===== config.mk =====
export PLATFORM = asap7
export DESIGN_NAME = sccb_slave
export DESIGN_NICKNAME = d
export VERILOG_FILES = /design/src/rtl/sccb_pkg.sv /design/src/rtl/sccb_line_sync.sv /design/src/rtl/sccb_slave.sv
export SDC_FILE = /design/constraint.sdc
export NUM_CORES = 2
export LEC_CHECK = 0
export ABC_AREA = 1
export BUFFER_PORTS_ARGS = -buffer_cell BUFx2_ASAP7_75t_R
export CAP_MARGIN = 20
export CORE_MARGIN = 1
export CORE_UTILIZATION = 55
export CORNER = TC
export CTS_CLUSTER_DIAMETER = 20
export DETAILED_ROUTE_END_ITERATION = 12
export HOLD_SLACK_MARGIN = 6.0
export PLACE_DENSITY = 0.77
export REMOVE_ABC_BUFFERS = 1
export SETUP_SLACK_MARGIN = 50.0
export SYNTH_ARGS = -nofsm -noshare
export SYNTH_HDL_FRONTEND = slang
export SYNTH_SLANG_ARGS = --single-unit

===== constraint.sdc =====
# times in ps, capacitances in fF
create_clock -name clk -period 750 [get_ports clk]
set_input_delay 75 -clock clk [delete_from_list [all_inputs] [get_ports clk]]
set_output_delay 75 -clock clk [all_outputs]
set_load 1 [all_outputs]

===== src/rtl/sccb_pkg.sv =====
// ============================================================================
// Module  : sccb_pkg
// Brief   : Shared SCCB state encoding, default device ID and ACK/NA levels.
// Revision: 1.0
// ============================================================================
`timescale 1ns/1ps
`default_nettype none

package sccb_pkg;

  typedef enum logic [3:0] {
    ST_IDLE      = 4'd0,
    ST_ID        = 4'd1,
    ST_ID_ACK    = 4'd2,
    ST_SUB       = 4'd3,
    ST_SUB_ACK   = 4'd4,
    ST_WDATA     = 4'd5,
    ST_WDATA_ACK = 4'd6,
    ST_RDATA     = 4'd7,
    ST_RDATA_ACK = 4'd8,
    ST_WAIT_STOP = 4'd9
  } sccb_state_e;

  localparam logic [6:0] SCCB_DEVICE_ID = 7'h21;
  localparam logic       SCCB_ACK       = 1'b0;
  localparam logic       SCCB_NA        = 1'b1;

endpackage

`default_nettype wire


===== src/rtl/sccb_line_sync.sv =====
// ============================================================================
// Module  : sccb_line_sync
// Brief   : Synchronises SCL/SDA into clk and derives edge/start/stop strobes.
// Revision: 1.0
// ============================================================================
`timescale 1ns/1ps
`default_nettype none

module sccb_line_sync (
  input  logic clk,
  input  logic rstn,
  input  logic scl,
  input  logic sda_in,
  output logic sda_s,
  output logic scl_rise,
  output logic scl_fall,
  output logic start,
  output logic stop
);

  logic scl_meta_q, scl_sync_q, scl_prev_q;
  logic sda_meta_q, sda_sync_q, sda_prev_q;
  logic scl_meta_d, scl_sync_d, scl_prev_d;
  logic sda_meta_d, sda_sync_d, sda_prev_d;

  always_comb begin
    scl_meta_d = scl;
    scl_sync_d = scl_meta_q;
    scl_prev_d = scl_sync_q;
    sda_meta_d = sda_in;
    sda_sync_d = sda_meta_q;
    sda_prev_d = sda_sync_q;
  end

  // Flops reset high so the idle bus never produces a spurious strobe.
  always_ff @(posedge clk or negedge rstn) begin
    if (!rstn) begin
      scl_meta_q <= 1'b1;
      scl_sync_q <= 1'b1;
      scl_prev_q <= 1'b1;
      sda_meta_q <= 1'b1;
      sda_sync_q <= 1'b1;
      sda_prev_q <= 1'b1;
    end else begin
      scl_meta_q <= scl_meta_d;
      scl_sync_q <= scl_sync_d;
      scl_prev_q <= scl_prev_d;
      sda_meta_q <= sda_meta_d;
      sda_sync_q <= sda_sync_d;
      sda_prev_q <= sda_prev_d;
    end
  end

  assign sda_s    = sda_sync_q;
  assign scl_rise = scl_sync_q & ~scl_prev_q;
  assign scl_fall = ~scl_sync_q & scl_prev_q;
  assign start    = scl_sync_q & scl_prev_q & sda_prev_q & ~sda_sync_q;
  assign stop     = scl_sync_q & scl_prev_q & ~sda_prev_q & sda_sync_q;

endmodule

`default_nettype wire


===== src/rtl/sccb_slave.sv =====
// ============================================================================
// Module  : sccb_slave
// Brief   : SCCB responder with ID match, 3-phase write, 2-phase read, regfile.
// Revision: 1.0
// ============================================================================
`timescale 1ns/1ps
`default_nettype none

module sccb_slave
  import sccb_pkg::*;
#(
  parameter int         DATA_WIDTH = 8,
  parameter int         ADDR_WIDTH = 8,
  parameter logic [6:0] DEVICE_ID  = SCCB_DEVICE_ID
) (
  input  logic                  clk,
  input  logic                  rstn,
  input  logic                  scl,
  input  logic                  sda_in,
  output logic                  sda_oe,
  input  logic [ADDR_WIDTH-1:0] host_addr,
  output logic [DATA_WIDTH-1:0] host_data,
  output logic                  reg_wr_en,
  output logic [ADDR_WIDTH-1:0] reg_wr_addr,
  output logic [DATA_WIDTH-1:0] reg_wr_data,
  output logic                  busy
);

  localparam int DEPTH = 1 << ADDR_WIDTH;
  localparam int CW    = $clog2(DATA_WIDTH + 1);
  localparam int BW    = $clog2(DATA_WIDTH);

  logic sda_s, scl_rise, scl_fall, start, stop;

  sccb_line_sync u_line_sync (
    .clk      (clk),
    .rstn     (rstn),
    .scl      (scl),
    .sda_in   (sda_in),
    .sda_s    (sda_s),
    .scl_rise (scl_rise),
    .scl_fall (scl_fall),
    .start    (start),
    .stop     (stop)
  );

  sccb_state_e           state_q, state_d;
  logic [CW-1:0]         cnt_q, cnt_d;
  logic [DATA_WIDTH-1:0] shift_q, shift_d;
  logic [ADDR_WIDTH-1:0] sub_addr_q, sub_addr_d;
  logic                  sda_oe_q, sda_oe_d;
  logic                  busy_q, busy_d;
  logic                  wr_en_q, wr_en_d;
  logic [ADDR_WIDTH-1:0] wr_addr_q, wr_addr_d;
  logic [DATA_WIDTH-1:0] wr_data_q, wr_data_d;
  logic [DATA_WIDTH-1:0] regs_q [DEPTH];

  logic [DATA_WIDTH-1:0] shift_in;
  logic [DATA_WIDTH-1:0] rd_byte;
  logic [BW-1:0]         bit_idx;

  assign shift_in = {shift_q[DATA_WIDTH-2:0], sda_s};
  assign rd_byte  = regs_q[sub_addr_q];
  assign bit_idx  = BW'(DATA_WIDTH - 1) - cnt_q[BW-1:0];

  always_comb begin
    state_d    = state_q;
    cnt_d      = cnt_q;
    shift_d    = shift_q;
    sub_addr_d = sub_addr_q;
    sda_oe_d   = sda_oe_q;
    busy_d     = busy_q;
    wr_en_d    = 1'b0;
    wr_addr_d  = wr_addr_q;
    wr_data_d  = wr_data_q;

    if (stop) begin
      state_d  = ST_IDLE;
      cnt_d    = '0;
      sda_oe_d = 1'b0;
      busy_d   = 1'b0;
    end else if (start) begin
      state_d  = ST_ID;
      cnt_d    = '0;
      sda_oe_d = 1'b0;
      busy_d   = 1'b1;
    end else begin
      case (state_q)
        ST_ID, ST_SUB, ST_WDATA: begin
          if (scl_rise && cnt_q != CW'(DATA_WIDTH)) begin
            shift_d = shift_in;
            cnt_d   = cnt_q + 1'b1;
            // The write commits on the last data rise, before the ACK bit.
            if (state_q == ST_WDATA && cnt_q == CW'(DATA_WIDTH - 1)) begin
              wr_en_d   = 1'b1;
              wr_addr_d = sub_addr_q;
              wr_data_d = shift_in;
            end
          end else if (scl_fall && cnt_q == CW'(DATA_WIDTH)) begin
            cnt_d = '0;
            if (state_q == ST_ID) begin
              if (shift_q[DATA_WIDTH-1:1] == DEVICE_ID) begin
                state_d  = ST_ID_ACK;
                sda_oe_d = 1'b1;
              end else begin
                state_d  = ST_WAIT_STOP;
              end
            end else if (state_q == ST_SUB) begin
              sub_addr_d = ADDR_WIDTH'(shift_q);
              state_d    = ST_SUB_ACK;
              sda_oe_d   = 1'b1;
            end else begin
              state_d  = ST_WDATA_ACK;
              sda_oe_d = 1'b1;
            end
          end
        end

        ST_ID_ACK, ST_SUB_ACK, ST_WDATA_ACK: begin
          if (scl_rise) begin
            cnt_d = CW'(1);
          end else if (scl_fall && cnt_q == CW'(1)) begin
            cnt_d    = '0;
            sda_oe_d = 1'b0;
            if (state_q == ST_ID_ACK) begin
              if (shift_q[0]) begin
                state_d  = ST_RDATA;
                sda_oe_d = ~rd_byte[DATA_WIDTH-1];
              end else begin
                state_d  = ST_SUB;
              end
            end else if (state_q == ST_SUB_ACK) begin
              state_d = ST_WDATA;
            end else begin
              state_d = ST_WAIT_STOP;
            end
          end
        end

        ST_RDATA: begin
          if (scl_rise && cnt_q != CW'(DATA_WIDTH)) begin
            cnt_d = cnt_q + 1'b1;
          end else if (scl_fall) begin
            if (cnt_q == CW'(DATA_WIDTH)) begin
              state_d  = ST_RDATA_ACK;
              cnt_d    = '0;
              sda_oe_d = 1'b0;
            end else begin
              sda_oe_d = ~rd_byte[bit_idx];
            end
          end
        end

        ST_RDATA_ACK: begin
          if (scl_rise) begin
            if (sda_s == SCCB_NA) begin
              state_d = ST_WAIT_STOP;
            end else begin
              // Next fall with cnt 0 loads the MSB of the following byte.
              sub_addr_d = sub_addr_q + 1'b1;
              state_d    = ST_RDATA;
              cnt_d      = '0;
            end
          end
        end

        ST_IDLE, ST_WAIT_STOP: begin
          sda_oe_d = 1'b0;
        end

        default: begin
          state_d  = ST_IDLE;
          sda_oe_d = 1'b0;
        end
      endcase
    end
  end

  always_ff @(posedge clk or negedge rstn) begin
    if (!rstn) begin
      state_q    <= ST_IDLE;
      cnt_q      <= '0;
      shift_q    <= '0;
      sub_addr_q <= '0;
      sda_oe_q   <= 1'b0;
      busy_q     <= 1'b0;
      wr_en_q    <= 1'b0;
      wr_addr_q  <= '0;
      wr_data_q  <= '0;
    end else begin
      state_q    <= state_d;
      cnt_q      <= cnt_d;
      shift_q    <= shift_d;
      sub_addr_q <= sub_addr_d;
      sda_oe_q   <= sda_oe_d;
      busy_q     <= busy_d;
      wr_en_q    <= wr_en_d;
      wr_addr_q  <= wr_addr_d;
      wr_data_q  <= wr_data_d;
    end
  end

  always_ff @(posedge clk or negedge rstn) begin
    if (!rstn) begin
      for (int i = 0; i < DEPTH; i++) regs_q[i] <= '0;
    end else if (wr_en_d) begin
      regs_q[wr_addr_d] <= wr_data_d;
    end
  end

  assign sda_oe      = sda_oe_q;
  assign busy        = busy_q;
  assign reg_wr_en   = wr_en_q;
  assign reg_wr_addr = wr_addr_q;
  assign reg_wr_data = wr_data_q;
  assign host_data   = regs_q[host_addr];

endmodule

`default_nettype wire


# Yosys cells after proc, flatten, opt, wreduce, memory -nomap -nowiden
# Cells that the tools add are included.
[word_totals]
regBits = 2097
out_inout_bits = 27
word_cells = 429
input_bits = 12
[classes]
n_eq_ne = 36
reduce_logical = 17
mux = 79
addsub = 3
n_bitwise = 18
order_cmp = 5
[ops]
columns = ["operator", "count"]
rows = [
  ["bitwise mux 2048 bit", 1],
  ["2-to-1 mux 8 bit", 21],
  ["binary-select mux 8 bit (select 8 bit)", 2],
  ["2-to-1 mux 4 bit", 26],
  ["demux 8 bit (select 8 bit)", 1],
  ["inequality test 4 bit (second input constant)", 10],
  [">= comparator 9 bit (second input constant)", 3],
  ["NOT 8 -> 9 bit", 3],
  ["inequality test 5 bit (second input constant)", 5],
  ["2-to-1 mux 1 bit", 21],
  ["== test 4 x 3 -> 1 bit (second input constant)", 5],
  ["case mux 4 bit (5 select lines)", 1],
  ["AND reduction 9 bit", 2],
  ["case mux 4 bit (4 select lines)", 1],
  ["case mux 8 bit (2 select lines)", 1],
  ["== test 4 bit (second input constant)", 3],
  ["inequality test 2 bit (second input constant)", 6],
  ["less-than comparator 9 x 1 -> 1 bit (second input constant)", 1],
  ["adder 8 x 1 -> 8 bit (second input constant)", 1],
  ["== test 4 x 1 -> 1 bit (second input constant)", 2],
  ["== test 4 x 2 -> 1 bit (second input constant)", 2],
  ["NOT 1 bit", 8],
  ["AND reduction 8 bit", 1],
  ["AND 1 bit", 7],
  ["other kinds (17)", 24],
]

# Depth between registers and ports, before layout
[depth]
word_depth = 13
ltp_mapped = 18
ltp_nobuf = 15

# Hierarchy
# A second synthesis with hierarchy kept.
[hier_totals]
cells_unflattened = 14327
area_unflattened_um2 = 1956.549
[modules_own_cells]
columns = ["mod", "area_per_inst_um2", "instances", "cells_each", "seq_area_each_um2"]
rows = [
  ["sccb_slave", 1953.224, 1, 14307, 792.656],
  ["sccb_line_sync", 3.324, 1, 20, 2.274],
]

# Worst setup path before layout
# No wires, ideal clock.
[synth_path]
path_type = "input-to-output"
startpoint = "input port host_addr[0]"
endpoint = "output port host_data[2]"
required_time_ps = 675.0
path_slack_ps = 276.2
cell_stages = 12
arrival_ps = 398.8
path_buffers = 5
path_cell_list = "BUFx2 > BUFx2 > BUFx2 > BUFx2 > BUFx2 > NOR2x1 > OA211x2 > OA211x2 > OA21x2 > NOR2x1 > OAI21x1 > OA22x2"
[synth_between]
elab_chain_cells = 4
[synth_lines]
columns = ["item", "line", "text"]
rows = [
  ["start, declared", "sccb_slave.sv:21", "input logic [ADDR_WIDTH-1:0] host_addr,"],
  ["NOT 8 -> 9 bit (not written as such)", "sccb_slave.sv:216", "assign host_data = regs_q[host_addr];"],
  ["binary-select mux 8 bit (select 8 bit)", "sccb_slave.sv:216", ""],
  ["2-to-1 mux 8 bit (not written as such) (2 in series)", "sccb_slave.sv:216", ""],
  ["end, declared", "sccb_slave.sv:22", "output logic [DATA_WIDTH-1:0] host_data,"],
]
# No other way between the ends. The select of a mux whose other input is x is not followed.

# Worst setup path in the final report
[layout_path]
startpoint = "input port host_addr[0]"
endpoint = "output port host_data[6]"
# The elaborated chain is that of the path after synthesis.

==> results by group <==
STA
  – Worst slew pin tran: 473 ps
  – Sum Neg Setup Slack: 0 ps
  – Final setup fails: 0
  – Normalized max-slew margin: -0.477
  – Fin. Hold Viols: 0
  – Final Cycle Share: 0.960
  – Final clock skew: 18.1 ps
  – Final Critical Period: 720 ps
  – RSZ-0062 raised after global routing: true
  – Max-slew violation count: 180
  – Achievable Freq: 1390 MHz

Global route
  – Largest net degree at the start of global routing: 138
  – Vias in the first global route: 127000
  – First-pass GRT wire length: 83.6 mm
  – Overall Global Routing Usage: 0.178
  – GR Overflow Total: 0

Setup path
  – Worst Path Buf+Inv: 5
  – CP top delay family: compound AO/OA/AOI/OAI gates
  – Worst path arrival time: 645 ps
  – Setup crit end kind: output pin
  – CP Class: input port to output pin
  – Max incr delay on CP: 50 ps
  – CP Cell Sequence: BUFx8 > INVx4 > BUFx6f > BUFx10 > OA21x2 > OAI21x1 > OA211x2 > OR3x1 > OA211x2 > OR3x1 > AND3x1 > OAI21x1 > NAND2x1 > BUFx2
  – CP Max Fanout: 72
  – CP required: 675 ps
  – Worst path slowest cell: OA21x2
  – Startpoint class of the critical path: input port

Route
  – Via count: 154000
  – Iter 0 DRT Violations: 4143
  – Wire per inst: 3.55 um
  – Final wirelength: 59.1 mm
  – Residual DRC: 0
  – DR WL M3: 28.5 mm
  – Final ANT Viol Nets: 0
  – Post-DR vias/cell: 9.21
  – TritonRoute pass-1 iters: 5
  – M2 wire length: 16.6 mm
  – Routed wl M4: 12.2 mm

Cells and area
  – Fill cell count: 18400
  – Area occupied by registers: 795 um2
  – # diodes: 0
  – Final instance area: 2090 um2
  – Non-Filler Instances: 16700
  – Layout Area Growth over Synthesis: 5.31%
  – Multi-input combinational cell area: 1040 um2
  – Fin nets: 15900
  – Share of cells above drive strength 1: 0.130

Floorplan
  – Die area: 3840 um2
  – FP Rows: 221
  – Starting Density: 0.554
  – Die X: 62.0 um
  – Core Area: 3580 um2
  – I/O Pins: 39
  – Die Ht: 62.0 um

Clocking
  – Clock-pin slew of the registers on the worst-case setup and hold paths: 17 ps
  – H-tree depth reported by CTS: 3
  – Post-cts resize count: 0
  – Clk buf depth: 4
  – CTS Sinks: 2097
  – Postcts setup bufs: 0
  – CTS root buffer: BUFx16f
  – CTS Buf Count: 121
  – TritonCTS clock tree: built
  – Worst-Skew Late Latency: 136 ps

Power and ir drop
  – Internal Pwr Total: 5420 uW
  – Comb pwr share: 0.504
  – Clk pwr share: 0.311
  – Seq pwr share: 0.185
  – Switching Fraction: 0.456
  – Leak: 1.50 uW
  – P per Cell Area: 4780 nW/um2
  – Peak supply drop: 5.37 mV
  – P_sw: 4550 uW

Yosys
  – Synth Cell Area: 1980 um2
  – Main combinational cell family by area after synthesis: compound AO/OA/AOI/OAI gates
  – Adder-cell area share of the yosys netlist: 0
  – Avg Cell Area, Syn: 0.135 um2
  – Compound-cell area share of the yosys netlist: 0.361
  – Synth top area share: 0.401
  – XOR/XNOR Fraction of Synth Area: 0
  – Synth top area cells: DFFASRHQNx1 40%, AO21x1 20%, NOR2x1 8.9%
  – Unique masters post-synth: 48
  – Simple-gate area share of the yosys netlist: 0.163
  – Synth Warn #: 1
  – Cells after Synth: 14700
  – Yosys top cell by area: DFFASRHQNx1
  – Seq/Total Area, Yosys: 0.401
  – Flops & latches, synth: 2097

Placement
  – Final HPWL DP: 36.1 mm
  – Placed instance area: 2020 um2
  – GPL Wtd Cong: 0.622
  – Port Buf Inserts: 38
  – Placed instance count: 16400

Hold path
  – Hold Path Class: input port to async pin

Status
  – Failing checks: max-slew violations
  – Status: finished, violations left

Job
  – Number of max-cap violations: 0
==> final cells by class <==
cell class | instances | share of cell area
sequential | 2097 | 0.381
inverter | 623 | 0.0138
clock buffer | 177 | 0.0292
tap | 665 | 0.00930
tie | 2097 | 0.0440
multi-input combinational | 10600 | 0.497
timing repair buffer | 398 | 0.0229
clock inverter | 46 | 0.00231
==> synthesized netlist by cell type, drive strengths merged <==
cell type,n
AOI221,227
OAI21,608
OA22,3
OR4,4
AND3,91
DFFASRHQN,2097
AOI211,89
OR2,4
OR3,45
AO32,33
NAND3,7
AO221,109
NAND2,787
OA211,84
INV,623
NOR2,2088
AND5,3
AO21,4566
OA21,664
AND2,446
AO22,8
NOR3,3
BUF,1403
TIEHI,1
AOI21,689
AOI22,5
OR5,1
OAI22,10
AND4,3
==> cells by family after synthesis <==
family / Yosys count
AOI/OAI and AO/OA: 7095
and+or+nand+nor: 3482
other: 1
DFF: 2097
buffers and inverters: 2026
==> registers in the layout, indices dropped and copies added, names as in the netlist, 4 cells and up <==
name and cells:
cnt_q 4, reg_wr_addr 8, reg_wr_data 8, regs_q 2048
shift_q 8, state_q 4, sub_addr_q 8
==> repair_timing <==
| action | in CTS | in global routing |
|---|---|---|
| hold endpoints to repair | 321 | 0 |
| endpoints found under the setup margin | 0 | 4 |
| hold buffers | 14 | 0 |
==> worst min-delay path, stage by stage <==
cell and delay, ps:
BUFx2 13, BUFx2 16, BUFx8 24, BUFx2 61
==> final timing paths <==
check,start,end,slack [ps],depth (start not counted)
setup reg to reg,sub_addr_q[0],sda_oe,69,15
max in group asynchronous,rstn,regs_q[931],411,6
setup / recovery,host_addr[0],host_data[6],30,14
hold / removal,rstn,regs_q[1418],24,4
min in group clk,scl,u_line_sync.scl_meta_q,28,6
hold reg to reg,u_line_sync.sda_meta_q,u_line_sync.sda_s,47,1
==> layout by cell type, fill, tap and decap left out, drive strengths merged, types with 89 or more instances in the layout <==
cell type	n
AND2	446
AOI221	227
DFFASRHQN	2097
INV	666
AND3	91
TIEHI	2097
AOI211	89
NOR2	2088
OAI21	608
AOI21	689
NAND2	787
OA21	664
AO21	4566
BUF	575
AO221	109
==> through the flow <==
step / setup WS, ps / hold slack, ps / utilization / total power, uW
floorplan: -11756 / 46.6 / - / 5320
global placement: 106 / 47.6 / 0.564 / 6730
detailed placement: 114 / 48.7 / 0.564 / 6750
CTS: 113 / 6.46 / 0.583 / 9790
global route: 49.7 / 17.6 / 0.583 / 10100
finish: 30.4 / 24.0 / 0.583 / 9980
==> power by group through the flow <==
| stage | Clock, uW | Combinational [uW] | Sequential [uW] |
|---|---|---|---|
| floorplan | 0 | 3210 | 2110 |
| CTS | 3080 | 4860 | 1850 |
| global placement | 0 | 4830 | 1900 |
| detailed placement | 0 | 4850 | 1900 |
| finish | 3100 | 5020 | 1850 |
| global route | 3180 | 5120 | 1850 |
==> layer usage <==
metal	GRT usage	vias to the layer above	share of wire
M2	0.417	84600	0.28
M1	-	50700	-
M5	0.0320	67	0.030
M6	0.000635	6	0.0013
M7	0	-	0.00015
M4	0.0690	1144	0.21
M3	0.359	17200	0.48
No activity file was read; power rests on OpenSTA's default activity.
